**config.mk**
```make
export PLATFORM = ihp-sg13g2
export DESIGN_NAME = cpu_run_ctrl
export DESIGN_NICKNAME = d
export VERILOG_FILES = /design/src/rtl/cpu_run_ctrl.sv
export SDC_FILE = /design/constraint.sdc
export NUM_CORES = 1
export LEC_CHECK = 0
export BUFFER_PORTS_ARGS = -buffer_cell sg13g2_buf_2
export CELL_PAD_IN_SITES_DETAIL_PLACEMENT = 1
export CELL_PAD_IN_SITES_GLOBAL_PLACEMENT = 2
export CORE_MARGIN = 20
export CORE_UTILIZATION = 33
export CTS_BUF_LIST = sg13g2_buf_8
export CTS_CLUSTER_SIZE = 7
export DETAILED_ROUTE_END_ITERATION = 8
export GPL_TIMING_DRIVEN = 0
export PLACE_DENSITY_LB_ADDON = 0.3
export SYNTH_ARGS = -nofsm -noshare
export SYNTH_HDL_FRONTEND = slang
export SYNTH_SLANG_ARGS = --single-unit
```
**constraint.sdc**
```tcl
create_clock -name clk -period 1.4 [get_ports clk]
set_input_delay 0 -clock clk [delete_from_list [all_inputs] [get_ports clk]]
set_output_delay 0 -clock clk [all_outputs]
set_load 0.1 [all_outputs]
```
**src/rtl/cpu_run_ctrl.sv**
```systemverilog
// rtl/cpu_run_ctrl.sv - run/step/breakpoint sequencer and print buffer for the MIPS core
module cpu_run_ctrl #(
   parameter int PC_W       = 32,
   parameter int CNT_W      = 32,
   parameter int RESET_HOLD = 2
) (
   input  logic             clk,
   input  logic             rst,
   input  logic             run_btn,
   input  logic             step_btn,
   input  logic             stop_btn,
   input  logic             halt_req,
   input  logic [PC_W-1:0]  pc,
   input  logic             bp_en,
   input  logic [PC_W-1:0]  bp_addr,
   input  logic             sys_print,
   input  logic [31:0]      sys_data,
   input  logic             disp_ready,
   output logic             pc_en,
   output logic             disp_valid,
   output logic [31:0]      disp_data,
   output logic [2:0]       state,
   output logic [CNT_W-1:0] cycles,
   output logic [CNT_W-1:0] retired
);

   localparam logic [2:0] S_IDLE  = 3'd0;
   localparam logic [2:0] S_RUN   = 3'd1;
   localparam logic [2:0] S_STEP  = 3'd2;
   localparam logic [2:0] S_PAUSE = 3'd3;
   localparam logic [2:0] S_BREAK = 3'd4;
   localparam logic [2:0] S_HALT  = 3'd5;

   localparam int HOLD_W = (RESET_HOLD > 1) ? $clog2(RESET_HOLD) : 1;
   localparam logic [HOLD_W-1:0] HOLD_LAST = HOLD_W'(RESET_HOLD - 1);

   logic [2:0]       state_q, state_d;
   logic [HOLD_W-1:0] hold_q, hold_d;
   logic             run_btn_q, step_btn_q, stop_btn_q;
   logic             bp_skip_q, bp_skip_d;
   logic [PC_W-1:0]  pc_prev_q;
   logic             disp_valid_q, disp_valid_d;
   logic [31:0]      disp_data_q, disp_data_d;
   logic [CNT_W-1:0] cycles_q, cycles_d;
   logic [CNT_W-1:0] retired_q, retired_d;

   logic edge_run, edge_step, edge_stop;
   logic bp_hit, prn_stall;

   // Button edges, breakpoint match, print stall and the commit enable
   always_comb begin
      edge_run  = run_btn & ~run_btn_q;
      edge_step = step_btn & ~step_btn_q;
      edge_stop = stop_btn & ~stop_btn_q;
      bp_hit    = bp_en & (pc == bp_addr) & ~bp_skip_q;
      prn_stall = sys_print & disp_valid_q & ~disp_ready;
      // State is reset asynchronously to IDLE, so pc_en falls with reset too
      pc_en     = ((state_q == S_RUN) | (state_q == S_STEP)) & ~halt_req & ~prn_stall
                  & ~((state_q == S_RUN) & bp_hit);
   end

   // Sequencer next state; buttons only matter in RUN, PAUSE and BREAK
   always_comb begin
      state_d = state_q;
      hold_d  = hold_q;
      case (state_q)
         S_IDLE: begin
            if (hold_q == HOLD_LAST) state_d = S_RUN;
            else                     hold_d  = hold_q + 1'b1;
         end
         S_RUN: begin
            if (halt_req)       state_d = S_HALT;
            else if (bp_hit)    state_d = S_BREAK;
            else if (edge_stop) state_d = S_PAUSE;
         end
         S_STEP: begin
            if (halt_req)   state_d = S_HALT;
            else if (pc_en) state_d = S_PAUSE;
         end
         S_PAUSE, S_BREAK: begin
            if (edge_run)       state_d = S_RUN;
            else if (edge_step) state_d = S_STEP;
         end
         default: state_d = state_q;
      endcase
   end

   // Breakpoint skip lets the stopped instruction execute once after leaving BREAK
   always_comb begin
      bp_skip_d = bp_skip_q;
      if ((state_q == S_BREAK) && (state_d != S_BREAK)) bp_skip_d = 1'b1;
      else if (pc_en || (pc != pc_prev_q))              bp_skip_d = 1'b0;
   end

   // Single-entry print buffer and activity counters
   always_comb begin
      disp_valid_d = disp_valid_q;
      disp_data_d  = disp_data_q;
      if (pc_en && sys_print) begin
         disp_valid_d = 1'b1;
         disp_data_d  = sys_data;
      end else if (disp_valid_q && disp_ready) begin
         disp_valid_d = 1'b0;
      end
      cycles_d  = ((state_q != S_IDLE) && (state_q != S_HALT)) ? cycles_q + 1'b1 : cycles_q;
      retired_d = pc_en ? retired_q + 1'b1 : retired_q;
   end

   // State registers with asynchronous active-low reset
   always_ff @(posedge clk or negedge rst) begin
      if (!rst) begin
         state_q      <= S_IDLE;
         hold_q       <= '0;
         run_btn_q    <= 1'b0;
         step_btn_q   <= 1'b0;
         stop_btn_q   <= 1'b0;
         bp_skip_q    <= 1'b0;
         pc_prev_q    <= '0;
         disp_valid_q <= 1'b0;
         disp_data_q  <= '0;
         cycles_q     <= '0;
         retired_q    <= '0;
      end else begin
         state_q      <= state_d;
         hold_q       <= hold_d;
         run_btn_q    <= run_btn;
         step_btn_q   <= step_btn;
         stop_btn_q   <= stop_btn;
         bp_skip_q    <= bp_skip_d;
         pc_prev_q    <= pc;
         disp_valid_q <= disp_valid_d;
         disp_data_q  <= disp_data_d;
         cycles_q     <= cycles_d;
         retired_q    <= retired_d;
      end
   end

   assign state      = state_q;
   assign disp_valid = disp_valid_q;
   assign disp_data  = disp_data_q;
   assign cycles     = cycles_q;
   assign retired    = retired_q;

endmodule
```
Word level (Yosys, flattened, before mapping)
Cells that the tools add are included.
{ "word_totals": {"regBits": 137} }
{ "classes": {"n_reduce_logical": 10, "n_eq_ne": 8, "n_bitwise": 20, "mux": 14, "n_addsub": 3} }
{ "op_table": {"columns": ["operator", "count"], "rows": [
  ["$add 32x1->32 const B", 2],
  ["$eq 32x32->1", 1],
  ["$ne 32x32->1", 1],
  ["$mux 3", 8],
  ["$pmux 3 s4", 1],
  ["$and 1x1->1", 11],
  ["$not 1->1", 8],
  ["$eq 3x2->1 const B", 2],
  ["$ne 3x3->1 const B", 2],
  ["$mux 1", 5],
  ["$logic_and 1x1->1", 4],
  ["$reduce_bool 2->1", 2],
  ["$eq 3x1->1 const B", 1],
  ["$eq 3x3->1 const B", 1],
  ["$logic_not 3->1", 1],
  ["$reduce_bool 3->1", 1],
  ["$reduce_or 2->1", 1],
  ["$add 1x1->1 const B", 1],
  ["$logic_or 1x1->1", 1],
  ["$or 1x1->1", 1]
]} }

Longest topological paths before layout
Gate-level depths: netlist of run 1.
{ "logic_depth": {"depth_word": 12, "ltp_mapped": 9, "ltp_nobuf": 6} }

Least setup slack after synthesis of run 1
OpenSTA, ideal clock, no wires.
{ "synth_timing": {"path_kind": "register -> register", "from": "register state_q[0] (netlist: state[0])", "to": "register retired_q[0] (netlist: retired[0])", "period_less_slack_ps": 2139, "path_stages_with_launch": 8, "setup_slack_ps": -739, "arrival_ps": 1980, "required_ps": 1241, "n_path_buf": 2, "cell_sequence": "dfrbpq_1 buf_4 xor2_1 and2_1 buf_2 nand2_2 nor2_1 xnor2_1"} }
{ "synth_between": {"elab_chain_len": 5} }
{ "synth_lines": {"columns": ["element", "line", "rtl"], "rows": [
  ["from (decl)", "37", "logic [2:0] state_q, state_d;"],
  ["from (signal assigned)", "124", "state_q <= state_d;"],
  ["$eq 3x1->1 / $eq 3x2->1 (equally long branches)", "58, 59", null],
  ["$or 1x1->1", "58", "pc_en = ((state_q == S_RUN) | (state_q == S_STEP)) & ~halt_req & ~prn_stall"],
  ["$and 1x1->1 (2 in series)", "58", null],
  ["$and 1x1->1 (*)", "59", "& ~((state_q == S_RUN) & bp_hit);"],
  ["named net pc_en", "19", "output logic pc_en,"],
  ["to (signal assigned)", "134", "retired_q <= retired_d;"],
  ["to (decl)", "45", "logic [CNT_W-1:0] retired_q, retired_d;"]
]} }
The timed path passes the listed nets; every way through them passes the cells marked *.
A chain may end at the register's enable or synchronous reset.

Worst setup path in the final report of run 1
{ "layout_timing": {"from": "register bp_skip_q", "to": "register disp_data_q[4] (netlist: disp_data[4])"} }
{ "layout_between": {"elab_chain_len": 6} }
{ "layout_lines": {"columns": ["element", "line", "rtl"], "rows": [
  ["from (decl)", "40", "logic bp_skip_q, bp_skip_d;"],
  ["from (signal assigned)", "129", "bp_skip_q <= bp_skip_d;"],
  ["$not 1->1", "55", "bp_hit = bp_en & (pc == bp_addr) & ~bp_skip_q;"],
  ["$and 1x1->1", "55", null],
  ["$and 1x1->1", "59", null],
  ["$not 1->1", "59", null],
  ["$and 1x1->1", "59", null],
  ["$logic_and 1x1->1", "99", "if (pc_en && sys_print) begin"],
  ["to (signal assigned)", "132", "disp_data_q <= disp_data_d;"],
  ["to (decl)", "43", "logic [31:0] disp_data_q, disp_data_d;"]
]} }
No other way between the ends.

==> results.md, run 1 <==
* Status: finished, violations left
* Violated checks: hold timing, fanout limit, setup timing
* Initial antenna violation count at 0
* Reg2reg setup slack at -0.15 ns
* P&R area growth vs syn at 45.6%
* N_taps at 0
* Required time of the worst setup path at 1.57 ns
* Root Buffer: buf_8
* Metal4 wire length at 15 um
* Hold Crit Class: in2reg
* Clock latency at the later pin of the worst-skew pair at 0.30 ns
* Yosys reg bits at 137
* Crit path max fanout at 8
* Buffer levels on the longest clock path at 3
* Peak supply drop at 5520 uV
* Max_cap viols at 0
* Hold-fix buffers at CTS at 69
* Worst slew margin at 0.856
* Actual transition at the worst max-transition pin at 0.361 ns
* Pwr per Cell Area at 624 nW/um^2
* Fmax at 645 MHz
* IO Pins at 206
* Residual DRC at 0
* Crit-path cells: nand2b_2 -> nor3_2 -> nand4_1 -> nor4_2 -> buf_4 -> buf_8 -> nor3_2 -> buf_8 -> buf_8 -> buf_16 -> mux2_1
* Syn_area_per_cell at 21.8 um^2
* Hold Vio Cnt, Final at 1
* Via Count at 5100
* Router iterations before antenna repair at 4
* Hold Path Sink: disp_data[8]
* Most frequent cells in the layout: buf_2 (211), dfrbpq_1 (95), xor2_1 (77), dlygate4sd3_1 (69), buf_8 (63)
* Post-Layout Cell Count at 905
* WL/cell at 33.3 um
* Starting DRC count in detailed routing at 182
* Fin crit period at 1.55 ns
* CP endpoint kind: flop
* Worst r2r src: bp_skip_q
* Die Y at 226 um
* Top delay family on crit path: simple AND/OR/NAND/NOR gates
* DR vias/cell at 5.64
* Seq/Total Area, Yosys at 0.588
* Most used cell, CP: buf_8
* Full die area at 51000 um^2
* Commonest non-fill, non-tap cell in the layout: buf_2
* GRT Overall Usage at 0.0780
* CP Depth at 11
* Clk sinks at 137
* Worst R2R Path Depth at 11
* Final ANT Viol Nets at 0
* Worst Hold Depth at 2
* Cell Int Power at 8370 uW
* Arrival @ worst endpoint at 1.72 ns
* N_diodes at 0
* TNS Setup at -5.57 ns
* Core box area at 33600 um^2
* Synth warn at 1
* Slowest cell delay on critical path at 0.19 ns
* Switch Pwr at 1980 uW
* Register share of total power at 0.533
* CTS clock-pin slew for the worst setup and hold paths at 0.03 ns
* Port bufs at 205
* Period utilization at 1.11
* Worst setup margin at -0.150 ns
* Initial Utilization at 0.339
* Hold_sp: sys_data[8]
* Placed cell count at 764
* Synthesized cell area at 11400 um^2
* Clock power frac at 0.377
* Vias in the first global route at 5764
* RSZ-0062 raised after global routing: yes
* Static Leak at 1.13 uW
* Sw Share at 0.191
* Fraction of layout cells with a size suffix above 1 at 0.400
* Layout filler cell count at 2129
* Die width at 226 um
* Startpoint types: flop
* Power Total at 10400 uW
* Worst reg2reg endpoint: disp_data[4]
* Worst hold slack at -0.0747 ns
* Critical path launch point: bp_skip_q
* Synth Net Count at 629
* GPL Wtd Cong at 0.574
* Mapped Cells at 524
* TritonCTS clock tree: built
* Routed wl Metal3 at 13.4 mm
* Distinct cells, synth at 32
* Critical path type: reg2reg
* Final Setup Violations at 67
* Slew Viols, Final at 0
* Worst path slowest cell: dfrbpq_2
* Combinational share of power at 0.090
* Largest net degree at the start of global routing at 17
* H-tree depth at 5
* Post-DP HPWL at 22.3 mm
* Global-route wire length before repair at 44.9 mm
* Metal2 wire length at 16.8 mm
* Worst path bufs/invs at 5
* Cell Rows at 48
* Grt ovf at 0
* Final net count at 1000
* CTS buffer count at 49
* Skew final at 0.00444 ns
* Total wire length at 30.2 mm
* Max-fanout violation count at 1
-- power by group through the flow --
stage               combinational, uW  clock (uW)  sequential (uW)
floorplan                         187           0             5860
global placement                  777           0             5580
detailed placement                817           0             5560
CTS                               940        3950             5520
global route                      995        4160             5540
finish                            935        3900             5520
-- metrics by stage --
step	hold slack [ns]	area (um^2)	util	worst slack [ns]
finish	-0.0747	16600	0.494	-0.150
global route	-0.0992	16600	0.494	-0.284
detailed placement	0.104	13800	0.411	-0.594
floorplan	0.0322	11700	-	-0.183
CTS	-0.0972	16600	0.492	-0.164
global placement	0.101	13600	0.403	-0.568
-- worst max-delay path by stage --
stage / to
floorplan: cycles[31]
global placement: pc_prev_q[9]
detailed placement: disp_data[14]
CTS: disp_data[8]
global route: retired[6]
finish: disp_data[4]
-- what timing repair did --
action | CTS | global route
pin swaps | 9 | 4
resized for setup | 45 | 4
setup buffers | 10 | 9
hold endpoints to repair | 71 | 1
endpoints found under the setup margin | 79 | 82
-- layout make-up --
class / count / area (um^2) / area share
flip-flops and latches: 137 / 6790 / 0.409
multi-input cells: 349 / 4550 / 0.274
repair buffers: 320 / 3610 / 0.218
clock buffers: 49 / 1160 / 0.0696
plain buffers: 19 / 332 / 0.0200
inverters: 19 / 105 / 0.00634
clock inverters: 12 / 65.3 / 0.00393
-- synthesized netlist by cell type --
library cell | instances | area share
and2_1 | 5 | 0.0040
or3_1 | 1 | 0.0011
xor2_1 | 77 | 0.098
o21ai_1 | 9 | 0.0072
or2_1 | 4 | 0.0032
a22oi_1 | 2 | 0.0019
and3_1 | 1 | 0.0011
nor4_1 | 33 | 0.031
nor4_2 | 2 | 0.0038
a21o_1 | 3 | 0.0033
nor3_2 | 2 | 0.0029
inv_1 | 18 | 0.0086
nand2b_1 | 4 | 0.0032
buf_8 | 6 | 0.012
nand2_2 | 1 | 0.00095
nand4_1 | 23 | 0.022
nor2_1 | 13 | 0.0083
mux2_1 | 32 | 0.051
buf_4 | 4 | 0.0051
inv_2 | 1 | 0.00064
nand2_1 | 32 | 0.020
nor3_1 | 15 | 0.012
nand3_1 | 18 | 0.014
or4_1 | 4 | 0.0051
and4_1 | 6 | 0.0076
nor2b_1 | 4 | 0.0032
nand3b_1 | 3 | 0.0033
xnor2_1 | 53 | 0.067
dfrbpq_1 | 137 | 0.59
buf_2 | 6 | 0.0048
a21oi_1 | 2 | 0.0016
buf_1 | 3 | 0.0019
-- worst reg2reg max path, stage delays in order (launching register included) --
cell	delay (ns)
dfrbpq_2	0.19
nand2b_2	0.11
nor3_2	0.08
nand4_1	0.19
nor4_2	0.18
buf_4	0.15
buf_8	0.08
nor3_2	0.04
buf_8	0.09
buf_8	0.08
buf_16	0.08
mux2_1	0.15
-- flip-flops by register name (all words and copies together) (netlist names) --
| register | count |
|---|---|
| cycles | 32 |
| disp_data | 32 |
| pc_prev_q | 32 |
| retired | 32 |
| state | 3 |
| bp_skip_q | 1 |
| disp_valid | 1 |
| hold_q | 1 |
| run_btn_q | 1 |
| step_btn_q | 1 |
| stop_btn_q | 1 |
-- per-layer routing --
layer,GRT usage,share of wire,vias to the layer above
Metal1,-,-,2671
Metal2,0.196,0.56,2421
Metal3,0.124,0.44,8
Metal4,0,0.00050,0
Metal5,0,0,-
-- logic make-up (layout without fill, tap and decap cells) --
logic type	count (synthesis)	in the layout	share of synthesized area
AO/OA/AOI/OAI	16	16	0.0140
XOR/XNOR	130	130	0.165
buffers and inverters	38	419	0.0334
flip-flops	137	137	0.588
multiplexers	32	32	0.0509
AND/OR/NAND/NOR	171	171	0.148
Power figures use the tool's default switching activity.
==> inputs of run 2 (changes only) <==
- clock period: 1.4 -> 1.3 ns (I/O delays scaled with it)
==> results.md, run 2 (synthesis gave the netlist of run 1 again) <==
* Status: finished, violations left (unchanged)
* Violated checks: fanout limit, setup timing (was hold timing, fanout limit, setup timing)
* Skew final at 0.0104 ns (was 0.00444 ns)
* Die width at 226 um (unchanged)
* Startpoint types: flop (unchanged)
* Residual DRC at 0 (unchanged)
* Switch Pwr at 2150 uW (was 1980 uW)
* Worst slew margin at 0.872 (was 0.856)
* Most used cell, CP: or4_1 (was buf_8)
* Crit-path cells: nand4_1 -> nor3_2 -> nand3_1 -> buf_8 -> or4_1 -> buf_4 -> or4_1 -> xnor2_1 (was nand2b_2 -> nor3_2 -> nand4_1 -> nor4_2 -> buf_4 -> buf_8 -> nor3_2 -> buf_8 -> buf_8 -> buf_16 -> mux2_1)
* Root Buffer: buf_8 (unchanged)
* Slew Viols, Final at 0 (unchanged)
* Grt peak-use layer: Metal2 (unchanged)
* Die Y at 226 um (unchanged)
* Worst path slowest cell: or4_1 (was dfrbpq_2)
* Final Setup Violations at 69 (was 67)
* CP endpoint kind: flop (unchanged)
* Clock latency at the later pin of the worst-skew pair at 0.31 ns (was 0.30 ns)
* Peak supply drop at 7290 uV (was 5520 uV)
* Sw Share at 0.192 (was 0.191)
* Clock power frac at 0.377 (about the same)
* Power Total at 11200 uW (was 10400 uW)
* Cell Rows at 48 (unchanged)
* Router iterations before antenna repair at 4 (unchanged)
* Worst hold slack at 0.0609 ns (was -0.0747 ns)
* Register share of total power at 0.532 (was 0.533)
* Vias in the first global route at 5917 (was 5764)
* Max_cap viols at 0 (unchanged)
* CTS clock-pin slew for the worst setup and hold paths at 0.03 ns (about the same)
* Hold Crit Class: in2reg (unchanged)
* CTS buffer count at 49 (unchanged)
* Fmax at 690 MHz (was 645 MHz)
* Fin util at 0.518 (was 0.494)
* Buffer levels on the longest clock path at 3 (unchanged)
* GPL Wtd Cong at 0.568 (was 0.574)
* RSZ-0062 raised after global routing: yes (unchanged)
* Total wire length at 30.9 mm (was 30.2 mm)
* Fraction of layout cells with a size suffix above 1 at 0.405 (was 0.400)
* P&R area growth vs syn at 52.6% (was 45.6%)
* N_taps at 0 (unchanged)
* Port bufs at 205 (unchanged)
* Critical path type: reg2reg (unchanged)
* Dpl cell area at 13900 um^2 (was 13800 um^2)
* Actual transition at the worst max-transition pin at 0.321 ns (was 0.361 ns)
* Top delay family on crit path: simple AND/OR/NAND/NOR gates (unchanged)
* Full die area at 51000 um^2 (unchanged)
* Post-DP HPWL at 22.4 mm (was 22.3 mm)
* Clk sinks at 137 (unchanged)
* Commonest non-fill, non-tap cell in the layout: buf_2 (unchanged)
* Final net count at 1046 (was 1000)
* Slowest cell delay on critical path at 0.21 ns (was 0.19 ns)
* N_diodes at 0 (unchanged)
* Largest net degree at the start of global routing at 17 (unchanged)
* Pwr per Cell Area at 643 nW/um^2 (was 624 nW/um^2)
* Arrival @ worst endpoint at 1.63 ns (was 1.72 ns)
* Combinational share of power at 0.091 (was 0.090)
* Core box area at 33600 um^2 (unchanged)
* IO Pins at 206 (unchanged)
* Grt Metal4 use at 0 (unchanged)
* Fin crit period at 1.45 ns (was 1.55 ns)
* Max-fanout violation count at 1 (unchanged)
* Starting DRC count in detailed routing at 177 (was 182)
* H-tree depth at 5 (unchanged)
* WL/cell at 32.5 um (was 33.3 um)
* Hold Vio Cnt, Final at 0 (was 1)
* Final instance area at 17400 um^2 (was 16600 um^2)
* Cell Int Power at 9030 uW (was 8370 uW)
* Grt ovf at 0 (unchanged)
* Via Count at 5346 (was 5100)
* Final ANT Viol Nets at 0 (unchanged)
* Most frequent cells in the layout: buf_2 (210), dfrbpq_1 (94), xor2_1 (77), buf_1 (70), dlygate4sd3_1 (70) (was buf_2 (211), dfrbpq_1 (95), xor2_1 (77), dlygate4sd3_1 (69), buf_8 (63))
* Worst path bufs/invs at 2 (was 5)
* Global-route wire length before repair at 45.3 mm (was 44.9 mm)
* Static Leak at 1.08 uW (was 1.13 uW)
* Metal3 usage at 0.119 (was 0.124)
* Worst setup margin at -0.149 ns (was -0.150 ns)
* Initial Utilization at 0.339 (unchanged)
* Metal2 GRT Util at 0.204 (was 0.196)
* GRT Overall Usage at 0.0783 (was 0.0780)
* Initial antenna violation count at 0 (unchanged)
* TritonCTS clock tree: built (unchanged)
* Required time of the worst setup path at 1.48 ns (was 1.57 ns)
* DR vias/cell at 5.61 (was 5.64)
* Crit path max fanout at 6 (was 8)
* Period utilization at 1.11 (about the same)
-- run 2: changes by cell type in the layout (fill, tap and decap cells not counted), sizes merged --
cell,change
buf,+45
dlygate4sd3,+1
inv,+2
-- run 2: area by class of cell --
type,instances,area [um^2]
clock buffer,49,1160
buffer,17,477
sequential,137,6790
clock inverter,14,76.2
multi-input combinational,349,4640
inverter,19,111
fill,2115,16200
timing repair buffer,368,4150
-- run 2: metal layers --
metal	wire (um)	vias up	share of wire
Metal1	-	2772	-
Metal5	0	-	0
Metal3	12600	44	0.41
Metal4	252	0	0.0081
Metal2	18100	2530	0.58
-- run 2: what timing repair did --
action | CTS | global route
setup buffers | 17 | 42
endpoints found under the setup margin | 85 | 83
resized for setup | 50 | 36
hold buffers | 70 | 0
endpoints found under the hold margin | 70 | 0
pin swaps | 20 | 38
-- run 2: worst paths after layout --
| kind | from | to | slack, ns | cells past startpoint |
|---|---|---|---|---|
| worst max-delay path | retired[3] | retired[31] | -0.15 | 8 |
| worst min-delay path | pc[31] | bp_skip_q | 0.06 | 5 |
| worst max register to register | retired[3] | retired[31] | -0.15 | 8 |
| worst min register to register | cycles[31] | cycles[31] | 0.28 | 1 |
| max in group asynchronous | rst | pc_prev_q[20] | 0.48 | 5 |
| min in group asynchronous | rst | cycles[19] | 0.25 | 3 |
-- run 2: worst register-to-register path: stages (launching register included) --
cell and delay, ns:
dfrbpq_2 0.20, nand4_1 0.17, nor3_2 0.14, nand3_1 0.15, buf_8 0.11, or4_1 0.16, buf_4 0.10, or4_1 0.21
xnor2_1 0.09
-- run 2: power by group through the flow --
| stage | Clock, uW | Combinational [uW] | Sequential, uW |
|---|---|---|---|
| floorplan | 0 | 204 | 6310 |
| global placement | 0 | 849 | 6010 |
| detailed placement | 0 | 881 | 6000 |
| CTS | 4260 | 1020 | 5960 |
| global route | 4490 | 1080 | 5960 |
| finish | 4220 | 1020 | 5950 |
-- run 2: stage by stage --
step	instances	setup TNS, ns	setup WS [ns]
after detailed placement	764	-37.23	-0.725
after floorplan	524	-11.99	-0.283
after CTS	913	-8.52	-0.198
after global routing	953	-12.83	-0.228
final	953	-5.78	-0.149
after global placement	729	-101.49	-0.629
==> inputs of run 3 (changes only) <==
- CAP_MARGIN: default -> 20
- CORE_UTILIZATION: 33 -> 36
- RECOVER_POWER: default -> 100
- clock period: 1.3 -> 1.34 ns (I/O delays scaled with it)
==> results.md, run 3 (synthesis gave the netlist of run 1 again) <==
* Status: finished, violations left (unchanged)
* Violated checks: fanout limit, setup timing (unchanged)
* Port bufs at 205 (unchanged)
* Die Y at 218 um (was 226 um)
* Hold Path Sink: bp_skip_q (unchanged)
* Fraction of layout cells with a size suffix above 1 at 0.262 (was 0.405)
* Peak supply drop at 8600 uV (was 7290 uV)
* Post-DP HPWL at 22.1 mm (was 22.4 mm)
* Reg2reg setup slack at -0.14 ns (was -0.15 ns)
* Worst reg2reg endpoint: disp_data[25] (was retired[31])
* Pwr per Cell Area at 625 nW/um^2 (was 643 nW/um^2)
* Residual DRC at 0 (unchanged)
* Max-fanout violation count at 1 (unchanged)
* Die width at 218 um (was 226 um)
* CP endpoint kind: flop (unchanged)
* Hold_sp: pc[26] (was pc[31])
* Arrival @ worst endpoint at 1.66 ns (was 1.63 ns)
* Place WS at -0.639 ns (was -0.725 ns)
* Vias in the first global route at 5974 (was 5917)
* Critical path type: reg2reg (unchanged)
* Fin util at 0.560 (was 0.518)
* H-tree depth at 5 (unchanged)
* Hold Vio Cnt, Final at 0 (unchanged)
* Actual transition at the worst max-transition pin at 0.471 ns (was 0.321 ns)
* Full die area at 47500 um^2 (was 51000 um^2)
* Worst Hold Depth at 5 (unchanged)
* Clk sinks at 137 (unchanged)
* Initial Utilization at 0.369 (was 0.339)
* Most frequent cells in the layout: buf_1 (219), dfrbpq_1 (96), xor2_1 (77), buf_2 (77), buf_8 (72) (was buf_2 (210), dfrbpq_1 (94), xor2_1 (77), buf_1 (70), dlygate4sd3_1 (70))
* Buffer levels on the longest clock path at 3 (unchanged)
* Static Leak at 0.905 uW (was 1.08 uW)
* Router iterations before antenna repair at 4 (unchanged)
* Max_cap viols at 0 (unchanged)
* Total wire length at 31.6 mm (was 30.9 mm)
* Worst slew margin at 0.812 (was 0.872)
* Worst R2R Path Depth at 11 (was 8)
* Largest net degree at the start of global routing at 17 (unchanged)
* Grt ovf at 0 (unchanged)
* Final ANT Viol Nets at 0 (unchanged)
* GPL Wtd Cong at 0.578 (was 0.568)
* Final net count at 1066 (was 1046)
* Cell Rows at 46 (was 48)
* Via Count at 5529 (was 5346)
* Initial antenna violation count at 0 (unchanged)
* Starting DRC count in detailed routing at 203 (was 177)
* TritonCTS clock tree: built (unchanged)
* GRT Overall Usage at 0.0879 (was 0.0783)
* Fin crit period at 1.48 ns (was 1.45 ns)
* Period utilization at 1.11 (about the same)
* Startpoint types: flop (unchanged)
* N_taps at 0 (unchanged)
* Commonest non-fill, non-tap cell in the layout: buf_1 (was buf_2)
* Root Buffer: buf_8 (unchanged)
* Crit path max fanout at 8 (was 6)
* N_diodes at 0 (unchanged)
* Metal4 wire length at 759 um (was 252 um)
* Routed wl Metal3 at 12.9 mm (was 12.6 mm)
* Final Setup Violations at 70 (was 69)
* IO Pins at 206 (unchanged)
* WL/cell at 32.5 um (about the same)
* Metal2 wire length at 18.0 mm (was 18.1 mm)
* Required time of the worst setup path at 1.52 ns (was 1.48 ns)
* Core box area at 30900 um^2 (was 33600 um^2)
* CTS clock-pin slew for the worst setup and hold paths at 0.03 ns (about the same)
* CTS buffer count at 49 (unchanged)
* DR vias/cell at 5.69 (was 5.61)
* Worst r2r src: bp_skip_q (was retired[3])
* Skew final at 0.00637 ns (was 0.0104 ns)
* Global-route wire length before repair at 46.8 mm (was 45.3 mm)
* Top sig layer: Metal4 (unchanged)
* Fmax at 675 MHz (was 690 MHz)
* RSZ-0062 raised after global routing: yes (unchanged)
* Clock latency at the later pin of the worst-skew pair at 0.30 ns (was 0.31 ns)
* Hold Crit Class: in2reg (unchanged)
* P&R area growth vs syn at 51.7% (was 52.6%)
* Slew Viols, Final at 0 (unchanged)
* Worst setup margin at -0.143 ns (was -0.149 ns)
run 3: cell types whose count changed in the layout (fill, tap and decap cells not counted), sizes merged:
cell  before  now
buf      364  384
inv       33   32
run 3: worst max-delay path, cell delays in order, from the launching register on:
cell,delay (ns)
dfrbpq_1,0.18
nand2b_2,0.12
nor3_2,0.08
nand4_1,0.13
nor4_2,0.18
buf_4,0.15
buf_8,0.08
nor3_2,0.04
buf_8,0.08
buf_8,0.08
buf_16,0.08
mux2_1,0.14
run 3: report_power, final:
part           total [uW]  switching [uW]  internal [uW]
clock                4090            1390           2700
combinational         955             608            347
sequential           5770            94.9           5680
total               10800            2090           8730
run 3: layout make-up:
type                    instances  area [um^2]
flip-flops and latches        137         6790
inverters                      19          111
fillers                      1951        13600
multi-input cells             349         4630
clock inverters                13         70.8
clock buffers                  49         1160
plain buffers                  15          341
repair buffers                390         4200
run 3: layer usage:
metal	vias to the layer above	GRT usage
Metal3	76	0.128
Metal2	2641	0.233
Metal1	2812	-
Metal5	-	0
Metal4	0	0.00324
run 3: worst max path at each step:
stage / start / to / slack, ns / cells past startpoint
after CTS: bp_skip_q / disp_data[17] / -0.14 / 11
after global placement: rst / cycles[21] / -0.60 / 1
after detailed placement: state[2] / disp_data[11] / -0.64 / 10
after global routing: retired[3] / retired[3] / -0.25 / 16
final: bp_skip_q / disp_data[25] / -0.14 / 11
after floorplan: cycles[12] / cycles[31] / -0.24 / 8
run 3: timing repair:
action	in CTS	in global routing
resized for setup	75	19
endpoints found under the setup margin	79	85
pin swaps	33	32
setup buffers	66	28
hold buffers	69	1
hold endpoints to repair	71	1
run 3: stage by stage:
stage / cell area (um^2) / hold slack [ns] / cells / TNS (ns) / power, uW
after floorplan: 11800 / 0.0322 / 524 / -9.10 / 6320
after CTS: 17400 / -0.106 / 959 / -5.48 / 10900
final: 17300 / 0.0667 / 972 / -5.45 / 10800
after global placement: 13700 / 0.0996 / 729 / -90.30 / 6650
after global routing: 17300 / 0.0617 / 972 / -12.31 / 11200
after detailed placement: 14000 / 0.101 / 765 / -32.90 / 6680
